The PDK used here is IHP SG13G2 with a modified .lib file: the timing, capacitance and power values were changed, while the .lef, .gds and wire RC files are unchanged. All results below are for the modified .lib, and differ from what the original PDK gives.

## config.mk

```make
export PLATFORM = ihp-sg13g2
export DESIGN_NAME = cu_instr_encoder
export DESIGN_NICKNAME = d
export VERILOG_FILES = /design/src/rtl/cu_enc_pkg.sv /design/src/rtl/cu_enc_word.sv /design/src/rtl/cu_instr_encoder.sv
export SDC_FILE = /design/constraint.sdc
export NUM_CORES = 1
export LEC_CHECK = 0
export ABC_AREA = 1
export BUFFER_PORTS_ARGS = -buffer_cell sg13g2_buf_2
export CORE_ASPECT_RATIO = 1.75
export CORE_MARGIN = 25
export CORE_UTILIZATION = 58
export DETAILED_ROUTE_END_ITERATION = 10
export GPL_TIMING_DRIVEN = 0
export LIB_FILES = /design/modified/sg13g2_stdcell_typ_1p20V_25C.lib
export PLACE_DENSITY = 0.82
export SYNTH_ARGS = -nofsm -noshare
export SYNTH_HDL_FRONTEND = slang
export SYNTH_HIERARCHICAL = 1
export SYNTH_SLANG_ARGS = --single-unit
```

## constraint.sdc

```tcl
create_clock -name clk -period 2.05 [get_ports clk]
set_clock_uncertainty 0.15 [all_clocks]
set_input_delay 0.1025 -clock clk [delete_from_list [all_inputs] [get_ports clk]]
set_output_delay 0.1025 -clock clk [all_outputs]
set_load 0.005 [all_outputs]
```

## src/rtl/cu_enc_pkg.sv

```systemverilog
// Shared types and field constants for the control-unit instruction encoder.
package cu_enc_pkg;

  typedef enum logic [2:0] {
    K_DP_REG = 3'd0,
    K_DP_IMM = 3'd1,
    K_STR    = 3'd2,
    K_LDR    = 3'd3,
    K_B      = 3'd4
  } kind_e;

  localparam logic [1:0] OP_DP  = 2'b00;
  localparam logic [1:0] OP_MEM = 2'b01;
  localparam logic [1:0] OP_BR  = 2'b10;

  localparam logic [5:0] FN_STR = 6'b011000;
  localparam logic [5:0] FN_LDR = 6'b011001;

  typedef enum logic [1:0] {
    S_IDLE = 2'd0,
    S_ENC  = 2'd1,
    S_WR   = 2'd2,
    S_FULL = 2'd3
  } state_e;

  typedef struct packed {
    logic [2:0]  kind;
    logic [3:0]  cond;
    logic [3:0]  cmd;
    logic        s;
    logic [3:0]  rn;
    logic [3:0]  rd;
    logic [3:0]  rm;
    logic [23:0] imm;
  } req_t;

endpackage

```

## src/rtl/cu_enc_word.sv

```systemverilog
// Combinational packer: latched request fields -> 32-bit ARM-format word plus illegal-kind flag.
module cu_enc_word
  import cu_enc_pkg::*;
(
  input  req_t        req,
  output logic [31:0] word,
  output logic        illegal
);

  always_comb begin
    word    = '0;
    illegal = 1'b0;
    case (req.kind)
      K_DP_REG: word = {req.cond, OP_DP, 1'b0, req.cmd, req.s, req.rn, req.rd, 8'h00, req.rm};
      K_DP_IMM: word = {req.cond, OP_DP, 1'b1, req.cmd, req.s, req.rn, req.rd, req.imm[11:0]};
      K_STR:    word = {req.cond, OP_MEM, FN_STR, req.rn, req.rd, req.imm[11:0]};
      K_LDR:    word = {req.cond, OP_MEM, FN_LDR, req.rn, req.rd, req.imm[11:0]};
      K_B:      word = {req.cond, OP_BR, 2'b10, req.imm[23:0]};
      default:  illegal = 1'b1;
    endcase
  end

endmodule

```

## src/rtl/cu_instr_encoder.sv

```systemverilog
// Request handshake, encode FSM and sequential instruction-memory writer.
// Optional CU_ENC_CHECK_EN adds chk_err: Op/Funct re-decode of the word being written.
module cu_instr_encoder
  import cu_enc_pkg::*;
#(
  parameter int ADDR_W = 6,
  parameter int DEPTH  = 64
) (
  input  logic              clk,
  input  logic              rst,
  input  logic              clear,
  input  logic              req_valid,
  output logic              req_ready,
  input  logic [2:0]        req_kind,
  input  logic [3:0]        req_cond,
  input  logic [3:0]        req_cmd,
  input  logic              req_s,
  input  logic [3:0]        req_rn,
  input  logic [3:0]        req_rd,
  input  logic [3:0]        req_rm,
  input  logic [23:0]       req_imm,
  output logic              im_we,
  output logic [ADDR_W-1:0] im_addr,
  output logic [31:0]       im_wdata,
  input  logic              im_wr_ready,
  output logic              enc_err,
  output logic              full,
  output logic [ADDR_W:0]   word_count
`ifdef CU_ENC_CHECK_EN
  ,
  output logic              chk_err
`endif
);

  state_e      state;
  req_t        req_q;
  logic [31:0] enc_word;
  logic        enc_illegal;

  cu_enc_word u_word (
    .req     (req_q),
    .word    (enc_word),
    .illegal (enc_illegal)
  );

`ifdef CU_ENC_CHECK_EN
  // Mirrors the main decoder's view of Op/Funct for the word on the bus.
  logic chk_bad;
  always_comb begin
    chk_bad = 1'b0;
    case (im_wdata[27:26])
      OP_DP:   chk_bad = im_wdata[25] != (req_q.kind == K_DP_IMM);
      OP_MEM:  chk_bad = im_wdata[20] != (req_q.kind == K_LDR);
      OP_BR:   chk_bad = req_q.kind != K_B;
      default: chk_bad = 1'b0;
    endcase
  end
`endif

  always_ff @(posedge clk or posedge rst) begin
    if (rst) begin
      state      <= S_IDLE;
      req_q      <= '0;
      req_ready  <= 1'b1;
      im_we      <= 1'b0;
      im_addr    <= '0;
      im_wdata   <= '0;
      enc_err    <= 1'b0;
      full       <= 1'b0;
      word_count <= '0;
`ifdef CU_ENC_CHECK_EN
      chk_err    <= 1'b0;
`endif
    end else if (clear) begin
      state      <= S_IDLE;
      req_ready  <= 1'b1;
      im_we      <= 1'b0;
      im_addr    <= '0;
      enc_err    <= 1'b0;
      full       <= 1'b0;
      word_count <= '0;
`ifdef CU_ENC_CHECK_EN
      chk_err    <= 1'b0;
`endif
    end else begin
      enc_err <= 1'b0;
      case (state)
        S_IDLE: if (req_valid) begin
          req_q     <= '{kind: req_kind, cond: req_cond, cmd: req_cmd, s: req_s,
                         rn: req_rn, rd: req_rd, rm: req_rm, imm: req_imm};
          req_ready <= 1'b0;
          state     <= S_ENC;
        end
        S_ENC: begin
          im_wdata <= enc_word;
          if (enc_illegal) begin
            enc_err   <= 1'b1;
            req_ready <= 1'b1;
            state     <= S_IDLE;
          end else begin
            im_we <= 1'b1;
            state <= S_WR;
          end
        end
        S_WR: begin
`ifdef CU_ENC_CHECK_EN
          if (chk_bad) chk_err <= 1'b1;
`endif
          if (im_wr_ready) begin
            im_we      <= 1'b0;
            word_count <= word_count + (ADDR_W+1)'(1);
            // Last slot: address holds so it never wraps back over word 0.
            if (im_addr == ADDR_W'(DEPTH-1)) begin
              full  <= 1'b1;
              state <= S_FULL;
            end else begin
              im_addr   <= im_addr + ADDR_W'(1);
              req_ready <= 1'b1;
              state     <= S_IDLE;
            end
          end
        end
        S_FULL: ;
        default: state <= S_IDLE;
      endcase
    end
  end

endmodule

```

## ihp-sg13g2_excerpts/config.mk

```make
# Some lines of ihp-sg13g2/config.mk
# A value set with ?= is a default, which the design's own settings replace.
export DONT_USE_CELLS += \
sg13g2_lgcp_1 \
sg13g2_sighold \
sg13g2_slgcp_1 \
sg13g2_dfrbp_2
export IO_PLACER_V ?= Metal2
export IO_PLACER_H ?= Metal3
export MIN_ROUTING_LAYER    ?= Metal2
export MAX_ROUTING_LAYER    ?= Metal5
```

## ihp-sg13g2_excerpts/tech.lef

```lef
# Some lines of ihp-sg13g2/lef/sg13g2_tech.lef
LAYER Metal1
  TYPE ROUTING ;
  DIRECTION HORIZONTAL ;
  PITCH 0.42 ;
  WIDTH 0.16 ;
END Metal1
LAYER Metal2
  TYPE ROUTING ;
  DIRECTION VERTICAL ;
  PITCH 0.48 ;
  WIDTH 0.20 ;
END Metal2
LAYER Metal3
  TYPE ROUTING ;
  DIRECTION HORIZONTAL ;
  PITCH 0.42 ;
  WIDTH 0.20 ;
END Metal3
LAYER Metal4
  TYPE ROUTING ;
  DIRECTION VERTICAL ;
  PITCH 0.48 ;
  WIDTH 0.20 ;
END Metal4
LAYER Metal5
  TYPE ROUTING ;
  DIRECTION HORIZONTAL ;
  PITCH 0.42 ;
  WIDTH 0.20 ;
END Metal5
# Some lines of ihp-sg13g2/lef/sg13g2_stdcell.lef
SITE CoreSite
  CLASS CORE ;
  SIZE 0.48 BY 3.78 ;
END CoreSite
```

## ihp-sg13g2_excerpts/setRC.tcl

```tcl
# Some lines of ihp-sg13g2/setRC.tcl
# Resistance in kohm and capacitance in pF, per um of wire. Final timing uses extracted values instead.
set_layer_rc -layer Metal2 -resistance 2.53519E-03 -capacitance 1.69121E-04
set_layer_rc -layer Metal3 -resistance 1.54329E-03 -capacitance 1.82832E-04
set_layer_rc -layer Metal4 -resistance 6.31424E-04 -capacitance 1.66454E-04
set_layer_rc -layer Metal5 -resistance 6.84051E-04 -capacitance 8.57431E-05
set_wire_rc -signal -resistance 2.07259E-03 -capacitance 1.73072E-04
set_wire_rc -clock -resistance 2.48603E-03 -capacitance 1.44812E-04
```

## ihp-sg13g2_excerpts/modified/cells.lib

```liberty
/* modified .lib (not the original values) */
/* An excerpt, not the whole library; the values are the modified ones that the flow read. It holds,
   for a selection of cell families, the type with the most total area after synthesis (run 1). It
   also covers part of the worst setup path after layout (run 1). Delay tables are given for some
   arcs of that path, cut to the rows and columns near its slews and loads. Where several tables fit
   an arc's edges, the slowest sets its delay; tables that set no delay on this path are left out.
   Further tables are examples, with their first few index points only. Other cells, attributes and
   tables are omitted. */
/* /design/modified/sg13g2_stdcell_typ_1p20V_25C.lib (modified) */
library (sg13g2_stdcell_typ_1p20V_25C) {
  delay_model : table_lookup;
  capacitive_load_unit (1,pf);
  leakage_power_unit : "1pW";
  time_unit : "1ns";
  voltage_unit : "1V";
  nom_voltage : 1.2;
  power_lut_template (POWER_7x7ds1) {
    variable_1 : input_transition_time;
    variable_2 : total_output_net_capacitance;
  }
  lu_table_template (TIMING_DELAY_7x7ds1) {
    variable_1 : input_net_transition;
    variable_2 : total_output_net_capacitance;
  }
  power_lut_template (passive_POWER_7x1ds1) {
    variable_1 : input_transition_time;
  }
  cell (sg13g2_a21oi_1) {
    area : 9.072;
    cell_leakage_power : 140.807;
    pin (Y) {
      direction : "output";
      function : "!((A1*A2)+B1)";
      max_capacitance : 0.3;
      timing () {
        related_pin : "A1";
        timing_sense : negative_unate;
        timing_type : combinational;
        cell_rise (TIMING_DELAY_7x7ds1) {
          index_1 ("0.0186, 0.0966, 0.174");
          index_2 ("0.001, 0.0234, 0.039");
          values ( \
            "0.0337753, 0.128666, 0.19349", \
            "0.0523064, 0.152037, 0.217166", \
            "0.0624504, 0.171685, 0.237643" \
          );
        }
      }
    }
    pin (A1) {
      direction : "input";
      capacitance : 0.00316462;
    }
    pin (A2) {
      direction : "input";
      capacitance : 0.00320196;
    }
    pin (B1) {
      direction : "input";
      capacitance : 0.0030222;
    }
  }
  cell (sg13g2_buf_16) {
    area : 45.36;
    cell_leakage_power : 1094.46;
    pin (X) {
      direction : "output";
      function : "A";
      max_capacitance : 4.8;
    }
    pin (A) {
      direction : "input";
      capacitance : 0.0126169;
    }
  }
  cell (sg13g2_dfrbpq_1) {
    area : 48.9888;
    cell_leakage_power : 444.149;
    pin (Q) {
      direction : "output";
      function : "IQ";
      max_capacitance : 0.3;
      timing () {
        related_pin : "CLK";
        timing_sense : non_unate;
        timing_type : rising_edge;
        cell_rise (TIMING_DELAY_7x7ds1) {
          index_1 ("0.0186, 0.0966");
          index_2 ("0.001, 0.0234, 0.039");
          values ( \
            "0.104729, 0.148443, 0.177464", \
            "0.129902, 0.174, 0.2031" \
          );
        }
      }
    }
    pin (CLK) {
      direction : "input";
      capacitance : 0.0025758;
      internal_power () {
        rise_power (passive_POWER_7x1ds1) {
          index_1 ("0.0186, 0.0966");
          values ( \
            "0.00662808, 0.0063963" \
          );
        }
      }
    }
    pin (D) {
      direction : "input";
      capacitance : 0.00132025;
    }
    pin (RESET_B) {
      direction : "input";
      capacitance : 0.00473059;
    }
    ff (IQ,IQN) {
      clear : "RESET_B'";
      clocked_on : "CLK";
      next_state : "D";
    }
  }
  cell (sg13g2_dlygate4sd3_1) {
    area : 16.3296;
    pin (X) {
      direction : "output";
      function : "A";
      max_capacitance : 0.3;
      timing () {
        related_pin : "A";
        timing_sense : positive_unate;
        timing_type : combinational;
        cell_fall (TIMING_DELAY_7x7ds1) {
          index_1 ("0.0186, 0.0966");
          index_2 ("0.001, 0.0234");
          values ( \
            "0.276376, 0.33653", \
            "0.309598, 0.369733" \
          );
        }
      }
    }
    pin (A) {
      direction : "input";
      capacitance : 0.00111129;
    }
  }
  cell (sg13g2_inv_1) {
    area : 5.4432;
    cell_leakage_power : 58.593;
    pin (Y) {
      direction : "output";
      function : "!(A)";
      max_capacitance : 0.3;
      timing () {
        related_pin : "A";
        timing_sense : negative_unate;
        timing_type : combinational;
        cell_rise (TIMING_DELAY_7x7ds1) {
          index_1 ("0.0186, 0.0966");
          index_2 ("0.001, 0.0234");
          values ( \
            "0.0135727, 0.056032", \
            "0.02629, 0.0840701" \
          );
        }
      }
    }
    pin (A) {
      direction : "input";
      capacitance : 0.00301082;
    }
  }
  cell (sg13g2_mux2_1) {
    area : 18.144;
    cell_leakage_power : 335.021;
    pin (X) {
      direction : "output";
      function : "(!S*A0)+(S*A1)";
      max_capacitance : 0.3;
      timing () {
        related_pin : "S";
        timing_sense : negative_unate;
        timing_type : combinational;
        when : "(A0 * !A1)";
        cell_rise (TIMING_DELAY_7x7ds1) {
          index_1 ("0.0186, 0.0966, 0.174");
          index_2 ("0.001, 0.0234");
          values ( \
            "0.119029, 0.190348", \
            "0.153329, 0.224755", \
            "0.17466, 0.24606" \
          );
        }
      }
      internal_power () {
        related_pin : "S";
        rise_power (POWER_7x7ds1) {
          index_1 ("0.0186, 0.0966");
          index_2 ("0.001, 0.0234");
          values ( \
            "0.00671681, 0.00699845", \
            "0.00664922, 0.00691658" \
          );
        }
      }
    }
    pin (A0) {
      direction : "input";
      capacitance : 0.00216883;
    }
    pin (A1) {
      direction : "input";
      capacitance : 0.00225;
    }
    pin (S) {
      direction : "input";
      capacitance : 0.00393924;
    }
  }
  cell (sg13g2_nand2_1) {
    area : 7.2576;
    cell_leakage_power : 62.5591;
    pin (Y) {
      direction : "output";
      function : "!(A*B)";
      max_capacitance : 0.3;
      internal_power () {
        related_pin : "B";
        rise_power (POWER_7x7ds1) {
          index_1 ("0.0186, 0.0966");
          index_2 ("0.001, 0.0234");
          values ( \
            "0.00138107, 0.00148553", \
            "0.00127306, 0.00138915" \
          );
        }
      }
    }
    pin (A) {
      direction : "input";
      capacitance : 0.00213559;
    }
    pin (B) {
      direction : "input";
      capacitance : 0.00220381;
    }
  }
  cell (sg13g2_nand3_1) {
    area : 9.072;
    pin (Y) {
      direction : "output";
      function : "!(A*B*C)";
      max_capacitance : 0.3;
      timing () {
        related_pin : "A";
        timing_sense : negative_unate;
        timing_type : combinational;
        cell_fall (TIMING_DELAY_7x7ds1) {
          index_1 ("0.0186, 0.0966, 0.174");
          index_2 ("0.001, 0.0234");
          values ( \
            "0.0395366, 0.162219", \
            "0.0624785, 0.195373", \
            "0.0770699, 0.227096" \
          );
        }
      }
    }
    pin (A) {
      direction : "input";
      capacitance : 0.00213103;
    }
    pin (B) {
      direction : "input";
      capacitance : 0.00222702;
    }
    pin (C) {
      direction : "input";
      capacitance : 0.00220459;
    }
  }
  cell (sg13g2_nor2_2) {
    area : 10.8864;
    pin (Y) {
      direction : "output";
      function : "!(A+B)";
      max_capacitance : 0.3;
      timing () {
        related_pin : "A";
        timing_sense : negative_unate;
        timing_type : combinational;
        cell_rise (TIMING_DELAY_7x7ds1) {
          index_1 ("0.0186, 0.0966");
          index_2 ("0.001, 0.0234");
          values ( \
            "0.0370309, 0.0998308", \
            "0.0589644, 0.128684" \
          );
        }
      }
    }
    pin (A) {
      direction : "input";
      capacitance : 0.00574529;
    }
    pin (B) {
      direction : "input";
      capacitance : 0.00554828;
    }
  }
  cell (sg13g2_nor2b_1) {
    area : 9.072;
    cell_leakage_power : 118.535;
    pin (Y) {
      direction : "output";
      function : "!(A+!B_N)";
      max_capacitance : 0.3;
    }
    pin (A) {
      direction : "input";
      capacitance : 0.00289425;
    }
    pin (B_N) {
      direction : "input";
      capacitance : 0.00224327;
    }
  }
  cell (sg13g2_o21ai_1) {
    area : 9.072;
    cell_leakage_power : 89.9144;
    pin (Y) {
      direction : "output";
      function : "!((A1+A2)*B1)";
      max_capacitance : 0.3;
      timing () {
        related_pin : "A1";
        timing_sense : negative_unate;
        timing_type : combinational;
        cell_rise (TIMING_DELAY_7x7ds1) {
          index_1 ("0.0186, 0.0966, 0.174");
          index_2 ("0.001, 0.0234, 0.039");
          values ( \
            "0.0568153, 0.190083, 0.281336", \
            "0.0810461, 0.217627, 0.309121", \
            "0.0968014, 0.2412, 0.333029" \
          );
        }
      }
    }
    pin (A1) {
      direction : "input";
      capacitance : 0.00252866;
    }
    pin (A2) {
      direction : "input";
      capacitance : 0.00250545;
    }
    pin (B1) {
      direction : "input";
      capacitance : 0.00240722;
    }
  }
  cell (sg13g2_xnor2_1) {
    area : 14.5152;
    cell_leakage_power : 212.296;
    pin (Y) {
      direction : "output";
      function : "!(A^B)";
      max_capacitance : 0.3;
      timing () {
        related_pin : "A";
        timing_sense : non_unate;
        timing_type : combinational;
        cell_rise (TIMING_DELAY_7x7ds1) {
          index_1 ("0.0186, 0.0966, 0.174");
          index_2 ("0.001, 0.0234, 0.039");
          values ( \
            "0.0440608, 0.150996, 0.223841", \
            "0.0663696, 0.177052, 0.250192", \
            "0.0802282, 0.199557, 0.273329" \
          );
        }
      }
    }
    pin (A) {
      direction : "input";
      capacitance : 0.00460987;
    }
    pin (B) {
      direction : "input";
      capacitance : 0.00417241;
    }
  }
}
```

Results with the modified .lib:
Yosys cells after proc, flatten, opt, wreduce, memory -nomap -nowiden --
Cells that the tools add are included.
Storage, ports and cells: logic and storage cells 79, input bits 53, output and inout port bits 49, flip-flop bits (word level) 99
Operators by class: mux-type cells 31, $add $sub $neg 2, bitwise logic cells 1, reduce and logical (&&, ||, !) cells 16, equality and inequality tests 13
Operators by type and width (count):
- 32-bit one-hot mux with 5 select lines | 1
- 6-bit 2-to-1 mux | 4
- 7-bit 2-to-1 mux | 3
- 1-bit 2-to-1 mux | 15
- 3-bit inequality test (second input constant) | 5
- 3-bit AND reduction | 5
- 2-bit 2-to-1 mux | 5
- 7-bit by 1-bit adder with 7-bit output (second input constant) | 1
- 6-bit by 1-bit adder with 6-bit output (second input constant) | 1
- 3-bit by 2-bit == test with 1-bit output (second input constant) | 2
- 6-bit == test (second input constant) | 1
- 2-bit one-hot mux with 3 select lines | 1
- 2-bit nonzero test | 3
- 5-bit AND reduction | 1
- 5-bit OR reduction | 1
- 2-bit AND reduction | 2
- 4-bit nonzero test | 1
- 3-bit by 1-bit == test with 1-bit output (second input constant) | 1
- 3-bit == test (second input constant) | 1
- 3-bit zero test | 1
- 1-bit one-hot mux with 3 select lines | 1
- 3-bit nonzero test | 1
- 2-bit by 1-bit == test with 1-bit output (second input constant) | 1
- 2-bit == test (second input constant) | 1
- other kinds (4) | 4

Longest topological paths before layout --
Gate-level depths: netlist (run 1).
word-level depth 5, depth in mapped cells 9, mapped depth without buffers 9

Cells and area by module --
The synthesis (run 1) kept the hierarchy.
By module, submodules not included:
- cu_instr_encoder | seq. area each 4849.9 um^2, cells each 280, instances 1, area each 7228.5 um^2
- cu_enc_word | seq. area each 0.0 um^2, cells each 88, instances 1, area each 704.0 um^2

Least setup slack after synthesis (run 1) --
OpenSTA, ideal clock, no wires.
path type reg-to-reg, start point register state[0], end point register word_count[2], data required time 1821 ps, period minus slack after synthesis 770 ps, slack 1280 ps, setup time 79 ps, stages on the path, launching flop included 10, buffers on the path 0, arrival time 541 ps, cells stage by stage dfrbpq_1 -> inv_2 -> nand2_1 -> a21oi_2 -> inv_2 -> nor2_2 -> nand2_1 -> inv_1 -> nand2_1 -> nor2b_1
On the way: longest elaborated chain between the ends 3
Ends and longest elaborated chain:
- start, declared | line cu_instr_encoder.sv:35 | state_e state;
- start signal, assigned | line cu_instr_encoder.sv:62 | state <= S_IDLE;
- start signal, assigned | line cu_instr_encoder.sv:75 | state <= S_IDLE;
- start signal, assigned | line cu_instr_encoder.sv:92 | state <= S_ENC;
- 2-bit == test | line cu_instr_encoder.sv:87 | case (state)
- 2-bit nonzero test (no source line)
- 2-bit AND reduction (no source line)
- end signal, assigned | line cu_instr_encoder.sv:111 | word_count <= word_count + (ADDR_W+1)'(1);
- end, declared | line cu_instr_encoder.sv:28 | output logic [ADDR_W:0] word_count
No other way between the ends. A chain may end at the register's enable or synchronous reset.

Worst setup path in the final report (run 1) --
start point input clear, end point register req_q[19] (netlist name)
On the way: longest elaborated chain between the ends 2
Ends and longest elaborated chain:
- start, declared | line cu_instr_encoder.sv:11 | input logic clear,
- 1-bit NOT (no source line)
- 3-bit AND reduction (no source line)
- end signal, assigned | line cu_instr_encoder.sv:89 | req_q <= '{kind: req_kind, cond: req_cond, cmd: req_cmd, s: req_s,
- end, declared | line cu_instr_encoder.sv:36 | req_t req_q;
No other way between the ends.

The excerpt's cells in the synthesized netlist (run 1) --
Instances and area:
- dfrbpq_1 | count 99, area of all instances 4849.9 um^2
- mux2_1 | count 80, area of all instances 1451.5 um^2
- nand2_1 | count 39, area of all instances 283.0 um^2
- inv_1 | count 42, area of all instances 228.6 um^2
- a21oi_1 | count 19, area of all instances 172.4 um^2
- o21ai_1 | count 19, area of all instances 172.4 um^2
- nand3_1 | count 11, area of all instances 99.8 um^2
- buf_16 | count 2, area of all instances 90.7 um^2
- nor2b_1 | count 8, area of all instances 72.6 um^2
- nor2_2 | count 4, area of all instances 43.5 um^2
- xnor2_1 | count 1, area of all instances 14.5 um^2
- types not in the excerpt (14) | count 44, area of all instances 453.6 um^2
- all cells | count 368, area of all instances 7932.5 um^2

Cell delays on the worst setup path of the routed design (run 1) --
With extracted wires. A load is pins plus wire; the timer also models wire resistance, so a delay can differ from the table's value at that load.
Start of the path: path type input-to-reg, input arrival 0.1025 ns
Arcs:
- dlygate4sd3_1 | pins A -> X, transitions fall -> fall, wire delay to the input 0.0001 ns, input transition 0.0002 ns, fanout 1, output load 0.0041 pF, cell delay 0.2769 ns, output arrival 0.3795 ns
- buf_2 | pins A -> X, transitions fall -> fall, wire delay to the input 0.0000 ns, input transition 0.0308 ns, fanout 6, output load 0.0315 pF, cell delay 0.0829 ns, output arrival 0.4624 ns
- nor2_2 | pins A -> Y, transitions fall -> rise, wire delay to the input 0.0003 ns, input transition 0.0464 ns, fanout 4, output load 0.0157 pF, cell delay 0.0876 ns, output arrival 0.5504 ns
- nand3_1 | pins A -> Y, transitions rise -> fall, wire delay to the input 0.0001 ns, input transition 0.0765 ns, fanout 1, output load 0.0065 pF, cell delay 0.0884 ns, output arrival 0.6389 ns
- buf_4 | pins A -> X, transitions fall -> fall, wire delay to the input 0.0001 ns, input transition 0.0745 ns, fanout 4, output load 0.0241 pF, cell delay 0.0811 ns, output arrival 0.7201 ns
- buf_4 | pins A -> X, transitions fall -> fall, wire delay to the input 0.0001 ns, input transition 0.0259 ns, fanout 3, output load 0.0261 pF, cell delay 0.0640 ns, output arrival 0.7842 ns
- buf_1 | pins A -> X, transitions fall -> fall, wire delay to the input 0.0001 ns, input transition 0.0259 ns, fanout 8, output load 0.0656 pF, cell delay 0.1574 ns, output arrival 0.9418 ns
- mux2_1 | pins S -> X, transitions fall -> rise, wire delay to the input 0.0008 ns, input transition 0.1591 ns, fanout 1, output load 0.0057 pF, cell delay 0.1854 ns, output arrival 1.1280 ns
At the end point: arrival time 1.1281 ns, data required time 2.0076 ns, slack 0.8795 ns

Results with the modified .lib:
==> summary.txt, run 1 <==
Global route
  • Pin count of the biggest net entering global routing: 17
  • Initial antenna violation count: 0
  • Total Routing Usage GR: 8.50%
  • First-pass GRT wire length: 26000 um
  • Vias in the first global route: 3409
  • Aggregate global routing overflow: 0

Floorplanning
  • Core area: 13300 sq um
  • Vert. Die Dim: 205 um
  • Die X-Extent: 138 um
  • Well Taps: 0
  • Rows: 40
  • IO Pins: 102
  • Die Area: 28300 sq um
  • Initial Util: 59.7%

Job
  • Max Cap Viol: 0

Synth
  • Synth Instances: 368
  • Synth cell types: 25
  • Synth top area cells: dfrbpq_1 61%, mux2_1 18%, nand2_1 3.6%
  • Sequential area share after synthesis: 61.1%
  • Main synth FF type: dfrbpq_1
  • Post-synthesis register bit count: 99
  • Syn_area_per_cell: 21.6 sq um
  • Yosys warns: 4
  • Syn Nets: 421
  • Top-count cell post-synth: dfrbpq_1
  • Area share of the largest cell type after synthesis: 61.1%
  • Cell Area, Synth: 7930 sq um
  • Synth cell count leaders: 99 x dfrbpq_1, 80 x mux2_1, 42 x inv_1, 39 x nand2_1
  • Largest area contributor in the netlist: dfrbpq_1

Cells and area
  • Area delta synth->final: 36.5%
  • Nets: 621
  • Share of cells above drive strength 1: 27.8%
  • N_diodes: 0

Placed design
  • # port buffers: 101
  • GP Congestion: 0.567
  • HPWL Detailed: 12800 um

Pwr
  • Total power: 5.22 mW
  • Max IR drop VDD: 3400 uV
  • P_leak: 249 nW
  • Power Density: 482 nW/um^2

Critical path
  • Critical path's slowest cell: dlygate4sd3_1
  • Cell family with most CP delay: buffers and inverters
  • R2r startpoint: req_q[47]
  • Reg2Reg Setup Slack: 1.01 ns
  • Crit. End Element: flop
  • Crit path buf inv count: 5
  • Critical Path Max Stage Delay: 0.28 ns
  • Critical Path AT: 1.13 ns
  • Crit Path Max Fanout: 8
  • Critical-path cell list: dlygate4sd3_1 -> buf_2 -> nor2_2 -> nand3_1 -> buf_4 -> buf_4 -> buf_1 -> mux2_1
  • Crit Path Category: input port to flop
  • Critical path's most frequent cell: buf_4
  • R2r worst-path depth: 8
  • Crit path required time: 2.01 ns
  • R2R Path End: im_wdata[1]
  • Setup crit start kind: input port

Timing
  • Worst rel slew slack: 91.6%
  • Final number of setup-violating endpoints: 0
  • Minimum clock period: 1.17 ns
  • Worst-Margin Slew: 0.210 ns
  • Post-Route Setup TNS: 0 ns
  • Max Transition Viols Final: 0
  • Tcrit/Tclk final: 57.1%
  • Pins over their fanout limit: 1
  • Fmax: 854 MHz
  • Final Hold Fails: 0
  • RSZ-0062 raised after global routing: false

Status
  • Failing checks: max-fanout violations
  • Status: finished with violations

Clock network
  • Root buffer cell: buf_8
  • Max Root-Sink Buffers: 2
  • H-tree Lvls: 4
  • CTS Sinks: 99
  • Post_cts resized: 0
  • Clk slew on worst S/H paths: 0.02 ns
  • Worst-Skew Late Latency: 0.19 ns
  • CTS tree: built
  • Inserted Clock Buffers: 17

Detailed routing
  • Total wire length: 17300 um
  • Drt drc: 0
  • DR vias/cell: 5.76
  • Vias: 3337
  • 1st-pass router iterations: 4
  • Post-route antenna net violation count: 0
  • Detailed Route Iter0 Violations: 172
  • Wire per inst: 29.9 um

Min path
  • Hold Path Class: input port to asynchronous set/reset pin
==> cells by family (layout without fill, tap and decap cells) <==
family | Yosys count | after routing | synth area share (%)
mux | 80 | 80 | 18.3
xor+xnor | 1 | 1 | 0.183
buf+inv | 61 | 272 | 6.34
simple gates | 85 | 85 | 9.03
compound gates | 42 | 42 | 5.01
flops | 99 | 99 | 61.1
==> worst reg2reg max path, stage delays in order, from the launching register on <==
cell	delay (ns)
dfrbpq_1	0.15
inv_2	0.03
nand2_1	0.04
buf_8	0.06
buf_1	0.15
nand3_1	0.17
nand2_1	0.07
nand2_2	0.04
mux2_1	0.11
==> worst max-delay path by stage <==
stage	start	end	slack [ns]	cells past startpoint
6_report	clear	req_q[19]	0.88	8
5_1_grt	clear	req_q[2]	0.84	9
4_1_cts	clear	req_q[2]	0.89	9
3_5_place_dp	rst	req_q[4]	0.92	6
3_3_place_gp	rst	im_wdata[30]	0.28	2
2_1_floorplan	rst	enc_err	0.66	1
==> sequential cells by signal (all words and copies together) (netlist names) <==
signal      count
enc_err         1
full            1
im_addr         6
im_wdata       32
im_we           1
req_q          48
req_ready       1
state           2
word_count      7
==> stage by stage <==
| step | cells | util, % | setup slack, ns | hold slack [ns] | instance area, sq um |
|---|---|---|---|---|---|
| after floorplan | 368 | - | 0.662 | 0.0327 | 7930 |
| after global placement | 469 | 66.6 | 0.280 | 0.0359 | 8850 |
| after detailed placement | 498 | 68.2 | 0.925 | 0.0410 | 9060 |
| after CTS | 579 | 81.5 | 0.887 | 0.0174 | 10800 |
| after global routing | 579 | 81.5 | 0.842 | 0.0238 | 10800 |
| final | 579 | 81.5 | 0.880 | 0.00902 | 10800 |
==> power breakdown <==
| group | switching, mW | total (mW) | internal, mW |
|---|---|---|---|
| Clock | 0.504 | 1.36 | 0.858 |
| Sequential | 0.278 | 2.52 | 2.24 |
| Combinational | 0.674 | 1.34 | 0.666 |
| Total | 1.46 | 5.22 | 3.77 |
==> final cells by class <==
cell class	count	area, sq um
plain buffers	14	238
clock buffers	30	938
fillers	416	2450
inverters	47	265
multi-input cells	208	2580
flip-flops and latches	99	4850
repair buffers	181	1960
==> what timing repair did <==
item | in CTS | in global routing
setup buffers | 0 | 0
setup endpoints to repair | 0 | 0
hold buffers | 51 | 0
endpoints found under the hold margin | 54 | 0
==> routing by layer <==
layer / share of wire (%) / GRT usage (%) / up-vias / routed length, um
Metal1: - / - / 1723 / -
Metal2: 60 / 24.3 / 1544 / 10300
Metal3: 36 / 10.9 / 70 / 6290
Metal4: 4.1 / 0.497 / 0 / 716
Metal5: 0 / 0 / - / 0
==> cell usage in the layout, fill, tap and decap left out <==
master | netlist | final
a21o_1 | 1 | 1
a21oi_1 | 19 | 19
a21oi_2 | 2 | 2
a22oi_1 | 1 | 1
buf_1 | 2 | 31
buf_16 | 2 | 18
buf_2 | 4 | 105
buf_4 | 5 | 18
buf_8 | 1 | 2
dfrbpq_1 | 99 | 99
dlygate4sd3_1 | 0 | 51
inv_1 | 42 | 42
inv_2 | 5 | 5
mux2_1 | 80 | 80
nand2_1 | 39 | 39
nand2_2 | 7 | 7
nand2b_1 | 3 | 3
nand3_1 | 11 | 11
nand3b_1 | 2 | 2
nand4_1 | 2 | 2
nor2_1 | 8 | 8
nor2_2 | 4 | 4
nor2b_1 | 8 | 8
nor3_1 | 1 | 1
o21ai_1 | 19 | 19
xnor2_1 | 1 | 1
Note: power is estimated with default switching activity, not from simulation.
==> run 2, diff against run 1 <==
--- a/config.mk
+++ b/config.mk
@@ -9,11 +9,11 @@
 export BUFFER_PORTS_ARGS = -buffer_cell sg13g2_buf_2
 export CORE_ASPECT_RATIO = 1.75
 export CORE_MARGIN = 25
-export CORE_UTILIZATION = 58
+export CORE_UTILIZATION = 54
 export DETAILED_ROUTE_END_ITERATION = 10
 export GPL_TIMING_DRIVEN = 0
 export LIB_FILES = /design/modified/sg13g2_stdcell_typ_1p20V_25C.lib
-export PLACE_DENSITY = 0.82
+export PLACE_DENSITY = 0.77
 export SYNTH_ARGS = -nofsm -noshare
 export SYNTH_HDL_FRONTEND = slang
 export SYNTH_HIERARCHICAL = 1
==> constraint.sdc (replaced) <==
create_clock -name clk -period 1.2 [get_ports clk]
set_clock_uncertainty 0.15 [all_clocks]
set_input_delay 0.06 -clock clk [delete_from_list [all_inputs] [get_ports clk]]
set_output_delay 0.06 -clock clk [all_outputs]
set_load 0.005 [all_outputs]
Results with the modified .lib:
==> summary.txt, run 2 (synthesis results as in run 1) <==
Cells and area
  • Share of cells above drive strength 1: 27.9% (+0.076 points)
  • Most common cell after layout, fill and taps aside: buf_2
  • Largest Register: req_q
  • Max FFs per register: 48 (unchanged)
  • Commonest non-fill, non-tap cells in the layout: 105 x buf_2, 99 x dfrbpq_1, 80 x mux2_1, 51 x dlygate4sd3_1, 41 x inv_1
  • Nets: 623 (+0.32%)
  • N_diodes: 0 (unchanged)
  • Area delta synth->final: 36.7%
  • Top flop regs: req_q: 48 flops, im_wdata: 32 flops, word_count: 7 flops

Timing
  • Final number of setup-violating endpoints: 0 (unchanged)
  • Final hold slack: 0.0403 ns (+0.0313 ns)
  • Final Hold Fails: 0 (unchanged)
  • Final setup margin: 0.0888 ns (-0.791 ns)
  • RSZ-0062 raised after global routing: false
  • Pins over their fanout limit: 1 (unchanged)
  • Worst rel slew slack: 91.9% (+0.26 points)
  • Fmax: 900 MHz
  • Minimum clock period: 1.11 ns
  • Max Transition Viols Final: 0 (unchanged)
  • Post-Route Setup TNS: 0 ns (unchanged)
  • Tcrit/Tclk final: 92.6%
  • Worst-Margin Slew: 0.204 ns (-0.00649 ns)

Clock network
  • Worst-Skew Late Latency: 0.19 ns (about the same)
  • Clk slew on worst S/H paths: 0.02 ns (about the same)
  • CTS tree: built
  • Root buffer cell: buf_8
  • H-tree Lvls: 4 (unchanged)
  • Inserted Clock Buffers: 17 (unchanged)
  • Setup bufs post-CTS: 0 (unchanged)
  • Max Root-Sink Buffers: 2 (unchanged)
  • CTS Sinks: 99 (unchanged)

Pwr
  • Clk pwr share: 26.0% (about the same)
  • P_leak: 302 nW (+21%)
  • Switching share of power: 28.0% (+0.13 points)
  • Seq pwr share: 48.2% (about the same)
  • Combinational cell fraction of total power: 25.8% (about the same)
  • Internal Power: 6.43 mW (+71%)
  • Max IR drop VDD: 10100 uV (+200%)
  • Power Density: 824 nW/um^2 (+71%)
  • Switching pwr: 2.50 mW (+72%)

Critical path
  • Crit. End Element: flop
  • Crit Path Category: input port to flop
  • R2R Path End: im_wdata[3]
  • Reg2Reg Setup Slack: 0.15 ns (-0.86 ns)
  • Setup crit start kind: input port
  • R2r startpoint: req_q[47]
  • Crit Path Max Fanout: 8 (unchanged)
  • R2r worst-path depth: 8 (unchanged)
  • Critical Path AT: 1.07 ns (-0.06 ns)
  • Crit path required time: 1.16 ns (-0.85 ns)

Floorplanning
  • IO Pins: 102 (unchanged)
  • Die X-Extent: 142 um (+2.3%)
  • Die Area: 29800 sq um (+5.1%)
  • Well Taps: 0 (unchanged)
  • Vert. Die Dim: 210 um (+2.8%)
  • Core area: 14400 sq um (+8.4%)
  • Initial Util: 55.1% (-4.6 points)
  • Rows: 42 (+5.0%)

Global route
  • Total Routing Usage GR: 8.21% (-0.28 points)
  • Initial antenna violation count: 0 (unchanged)
  • Aggregate global routing overflow: 0 (unchanged)
  • First-pass GRT wire length: 26000 um (-0.30%)
  • Pin count of the biggest net entering global routing: 17 (unchanged)
  • Vias in the first global route: 3478 (+2.0%)

Detailed routing
  • Metal4 WL: 429 um (-40%)
  • Top Metal Used: Metal5
  • 1st-pass router iterations: 5 (+1)
  • Metal3 wire len: 6440 um (+2.4%)
  • Wl on Metal2: 10300 um (-0.13%)
  • Drt drc: 0 (unchanged)
  • Vias: 3326 (-0.33%)
  • DR vias/cell: 5.72 (-0.67%)
  • Wire per inst: 29.6 um (-1.1%)
  • Total wire length: 17200 um (-0.75%)
  • Post-route antenna net violation count: 0 (unchanged)
  • Detailed Route Iter0 Violations: 141 (-18%)

Placed design
  • Setup WS pre-CTS: 0.163 ns (-0.761 ns)
  • # port buffers: 101 (unchanged)
  • GP Congestion: 0.536 (-5.5%)
  • HPWL Detailed: 13200 um (+3.2%)

Min path
  • Worst hold stages: 2
  • Hold Path Class: flop to flop
  • Worst min-delay path endpoint: im_we
  • Hold path start: im_we

Status
  • Status: finished with violations
  • Failing checks: max-fanout violations

Job
  • Max Cap Viol: 0 (unchanged)
[run 2: cell count changes in the layout (fill, tap and decap cells not counted)]
cell   previous run  this run
buf_1            31        33
inv_1            42        41
inv_2             5         6
[run 2: worst max-delay path by stage]
stage                          from          end  slack, ns  depth (start not counted)
after floorplan                 rst      enc_err       0.36                          1
after global placement          rst    req_q[37]       0.10                          2
after detailed placement  req_q[47]  im_wdata[3]       0.16                          8
after CTS                     clear     req_q[7]       0.09                          9
after global routing          clear     req_q[2]       0.02                          9
final                         clear     req_q[7]       0.09                          9
[run 2: what timing repair did]
action / in CTS / in global routing
hold buffers: 51 / 0
endpoints found under the hold margin: 54 / 0
gates resized for setup: 0 / 0
[run 2: cell type report]
type / count / area (sq um)
repair buffers: 183 / 1970
multi-input cells: 208 / 2580
inverters: 47 / 267
fillers: 563 / 3560
plain buffers: 14 / 238
clock buffers: 30 / 938
flip-flops and latches: 99 / 4850
[run 2: metal layers]
layer   vias up  GRT usage [%]
Metal5        -              0
Metal4        2          0.200
Metal3       83           10.8
Metal2     1528           23.2
Metal1     1713              -
[run 2: metrics by stage]
| stage | area [sq um] | std cells | power, mW | util (%) |
|---|---|---|---|---|
| CTS | 10800 | 581 | 9.00 | 75.3 |
| finish | 10800 | 581 | 8.94 | 75.3 |
| floorplan | 7930 | 368 | 5.56 | - |
| detailed placement | 9080 | 500 | 6.55 | 63.0 |
| global placement | 8850 | 469 | 6.33 | 61.5 |
| global route | 10800 | 581 | 9.48 | 75.3 |
[run 2: worst max-delay path, cell delays in order]
cell	delay [ns]
dlygate4sd3_1	0.27
buf_2	0.09
nor2_2	0.09
nand3_1	0.07
buf_4	0.07
buf_16	0.06
buf_16	0.05
buf_1	0.13
mux2_1	0.18
[run 2: power groups by stage]
stage / sequential [mW] / combinational, mW / clock, mW
floorplan: 4.17 / 1.39 / 0
detailed placement: 4.32 / 2.23 / 0
CTS: 4.31 / 2.33 / 2.36
global placement: 4.27 / 2.07 / 0
finish: 4.31 / 2.30 / 2.33
global route: 4.42 / 2.59 / 2.48
==> run 3, diff against run 2 <==
==> constraint.sdc (replaced) <==
create_clock -name clk -period 1.05 [get_ports clk]
set_clock_uncertainty 0.15 [all_clocks]
set_input_delay 0.0525 -clock clk [delete_from_list [all_inputs] [get_ports clk]]
set_output_delay 0.0525 -clock clk [all_outputs]
set_load 0.005 [all_outputs]
Results with the modified .lib:
==> summary.txt, run 3 (synthesis results as in run 1) <==
Status
  • Status: finished with violations
  • Failing checks: max-fanout violations

Clock network
  • CTS Sinks: 99 (unchanged)
  • Root buffer cell: buf_8
  • H-tree Lvls: 4 (unchanged)
  • CTS tree: built
  • Worst-Skew Late Latency: 0.19 ns (about the same)
  • Max Root-Sink Buffers: 2 (unchanged)
  • Clk slew on worst S/H paths: 0.02 ns (about the same)
  • Inserted Clock Buffers: 17 (unchanged)

Placed design
  • HPWL Detailed: 13200 um (unchanged)
  • # port buffers: 101 (unchanged)
  • GP Congestion: 0.536 (unchanged)
  • Setup WS pre-CTS: 0.0133 ns (-0.150 ns)

Critical path
  • Reg2Reg Setup Slack: 0.09 ns (-0.06 ns)
  • Crit path required time: 1.01 ns (-0.15 ns)
  • Crit. End Element: flop
  • R2r startpoint: state[1]
  • Crit Path Category: input port to flop
  • Setup crit start kind: input port
  • R2r worst-path depth: 6 (-2)
  • Crit Path Max Fanout: 6 (-2)
  • Critical Path AT: 0.98 ns (-0.09 ns)
  • R2R Path End: req_q[23]

Global route
  • Pin count of the biggest net entering global routing: 17 (unchanged)
  • Grt peak-use layer: Metal2
  • Vias in the first global route: 3531 (+1.5%)
  • Grt Metal3 use: 11.0% (+0.13 points)
  • Aggregate global routing overflow: 0 (unchanged)
  • Initial antenna violation count: 0 (unchanged)
  • First-pass GRT wire length: 26400 um (+1.7%)
  • Total Routing Usage GR: 8.34% (+0.12 points)
  • GRT Metal4 Usage: 0.707% (+0.51 points)
  • Metal2 Usage GRT: 23.1% (-0.12 points)

Floorplanning
  • Die X-Extent: 142 um (unchanged)
  • Rows: 42 (unchanged)
  • Vert. Die Dim: 210 um (unchanged)
  • Die Area: 29800 sq um (unchanged)
  • Core area: 14400 sq um (unchanged)
  • Initial Util: 55.1% (unchanged)
  • IO Pins: 102 (unchanged)
  • Well Taps: 0 (unchanged)

Pwr
  • Combinational cell fraction of total power: 26.2% (+0.4 points)
  • Switching pwr: 2.89 mW (+15%)
  • Switching share of power: 28.1% (+0.096 points)
  • P_leak: 301 nW (-0.52%)
  • Clk pwr share: 25.9% (about the same)
  • Max IR drop VDD: 11500 uV (+14%)
  • Power Density: 940 nW/um^2 (+14%)
  • Seq pwr share: 48.0% (-0.2 points)
  • Internal Power: 7.39 mW (+15%)

Cells and area
  • N_diodes: 0 (unchanged)
  • FF/Latch Area: 4850 sq um (unchanged)
  • Area of the multi-input gates: 2580 sq um (+0.14%)
  • Largest Register: req_q
  • Area delta synth->final: 37.9%
  • Max FFs per register: 48 (unchanged)
  • Layout fillers: 544 (-3.4%)
  • Share of cells above drive strength 1: 28.6% (+0.74 points)
  • Top flop regs: req_q: 48 flops, im_wdata: 32 flops, word_count: 7 flops
  • Nets: 629 (+0.96%)
  • Commonest non-fill, non-tap cells in the layout: 110 x buf_2, 99 x dfrbpq_1, 80 x mux2_1, 55 x dlygate4sd3_1, 41 x inv_1
  • Most common cell after layout, fill and taps aside: buf_2

Timing
  • Worst rel slew slack: 91.7% (-0.17 points)
  • Pins over their fanout limit: 1 (unchanged)
  • Final hold slack: 0.0184 ns (-0.0220 ns)
  • Max Transition Viols Final: 0 (unchanged)
  • RSZ-0062 raised after global routing: false
  • Final Hold Fails: 0 (unchanged)
  • Worst-Margin Slew: 0.208 ns (+0.00433 ns)
  • Minimum clock period: 1.02 ns
  • Tcrit/Tclk final: 97.3%
  • Fmax: 979 MHz
  • Final number of setup-violating endpoints: 0 (unchanged)
  • Final setup margin: 0.0283 ns (-0.0605 ns)

Min path
  • Worst hold stages: 6 (+4)
  • Worst min-delay path endpoint: enc_err
  • Hold Path Class: input port to flop
  • Hold path start: clear

Detailed routing
  • Drt drc: 0 (unchanged)
  • DR vias/cell: 5.76 (+0.61%)
  • Metal4 WL: 603 um (+41%)
  • Detailed Route Iter0 Violations: 140 (-0.71%)
  • Wire per inst: 29.8 um (+0.75%)
  • Post-route antenna net violation count: 0 (unchanged)
  • Vias: 3381 (+1.7%)
  • Metal3 wire len: 6540 um (+1.5%)
  • Wl on Metal2: 10400 um (+0.51%)
  • Total wire length: 17500 um (+1.8%)
  • 1st-pass router iterations: 4 (-1)

Job
  • Max Cap Viol: 0 (unchanged)
[run 3: cell types whose count changed in the layout (fill, tap and decap cells not counted)]
cell / previous run / this run
dlygate4sd3_1: 51 / 55
buf_1: 33 / 30
buf_2: 105 / 110
nor2_1: 8 / 7
nor2_2: 4 / 5
[run 3: layout make-up]
class | instances | area share, %
clock buffers | 30 | 8.58
repair buffers | 189 | 18.9
flip-flops and latches | 99 | 44.3
inverters | 47 | 2.44
plain buffers | 14 | 2.17
multi-input cells | 208 | 23.6
[run 3: worst max-delay path by stage]
stage,end,startpoint,slack [ns]
after floorplan,enc_err,rst,0.22
after global placement,req_q[37],rst,-0.04
after detailed placement,im_wdata[3],req_q[47],0.01
after CTS,im_wdata[3],req_q[47],0.002
after global routing,word_count[2],clear,0.008
final,im_we,clear,0.03
[run 3: critical path: stages]
cell	delay [ns]
buf_2	0.06
dlygate4sd3_1	0.33
inv_1	0.08
a21oi_2	0.09
dlygate4sd3_1	0.32
nor2_1	0.05
[run 3: timing repair]
item,in CTS,in global routing
hold endpoints to repair,55,1
gates resized for setup,0,5
setup endpoints to repair,0,23
hold buffers,55,1
setup buffers,0,2
[run 3: power groups by stage]
stage          logic (mW)  registers [mW]  clock network [mW]
2_1_floorplan        1.59            4.77                   0
3_5_place_dp         2.55            4.94                   0
6_report             2.69            4.93                2.66
5_1_grt              3.01            5.05                2.83
3_3_place_gp         2.36            4.88                   0
4_1_cts              2.69            4.93                2.70
[run 3: layer usage]
metal | vias up | share of wire (%)
Metal5 | - | 0.0057
Metal4 | 2 | 3.4
Metal3 | 81 | 37
Metal2 | 1570 | 59
Metal1 | 1728 | -
[run 3: through the flow]
| step | instance area [sq um] | instances | util [%] | total power [mW] | setup TNS (ns) |
|---|---|---|---|---|---|
| 2_1_floorplan | 7930 | 368 | - | 6.35 | 0 |
| 3_3_place_gp | 8850 | 469 | 61.5 | 7.24 | -1.73 |
| 3_5_place_dp | 9080 | 500 | 63.0 | 7.49 | 0 |
| 4_1_cts | 10900 | 585 | 75.8 | 10.3 | 0 |
| 5_1_grt | 10900 | 587 | 76.0 | 10.9 | 0 |
| 6_report | 10900 | 587 | 76.0 | 10.3 | 0 |
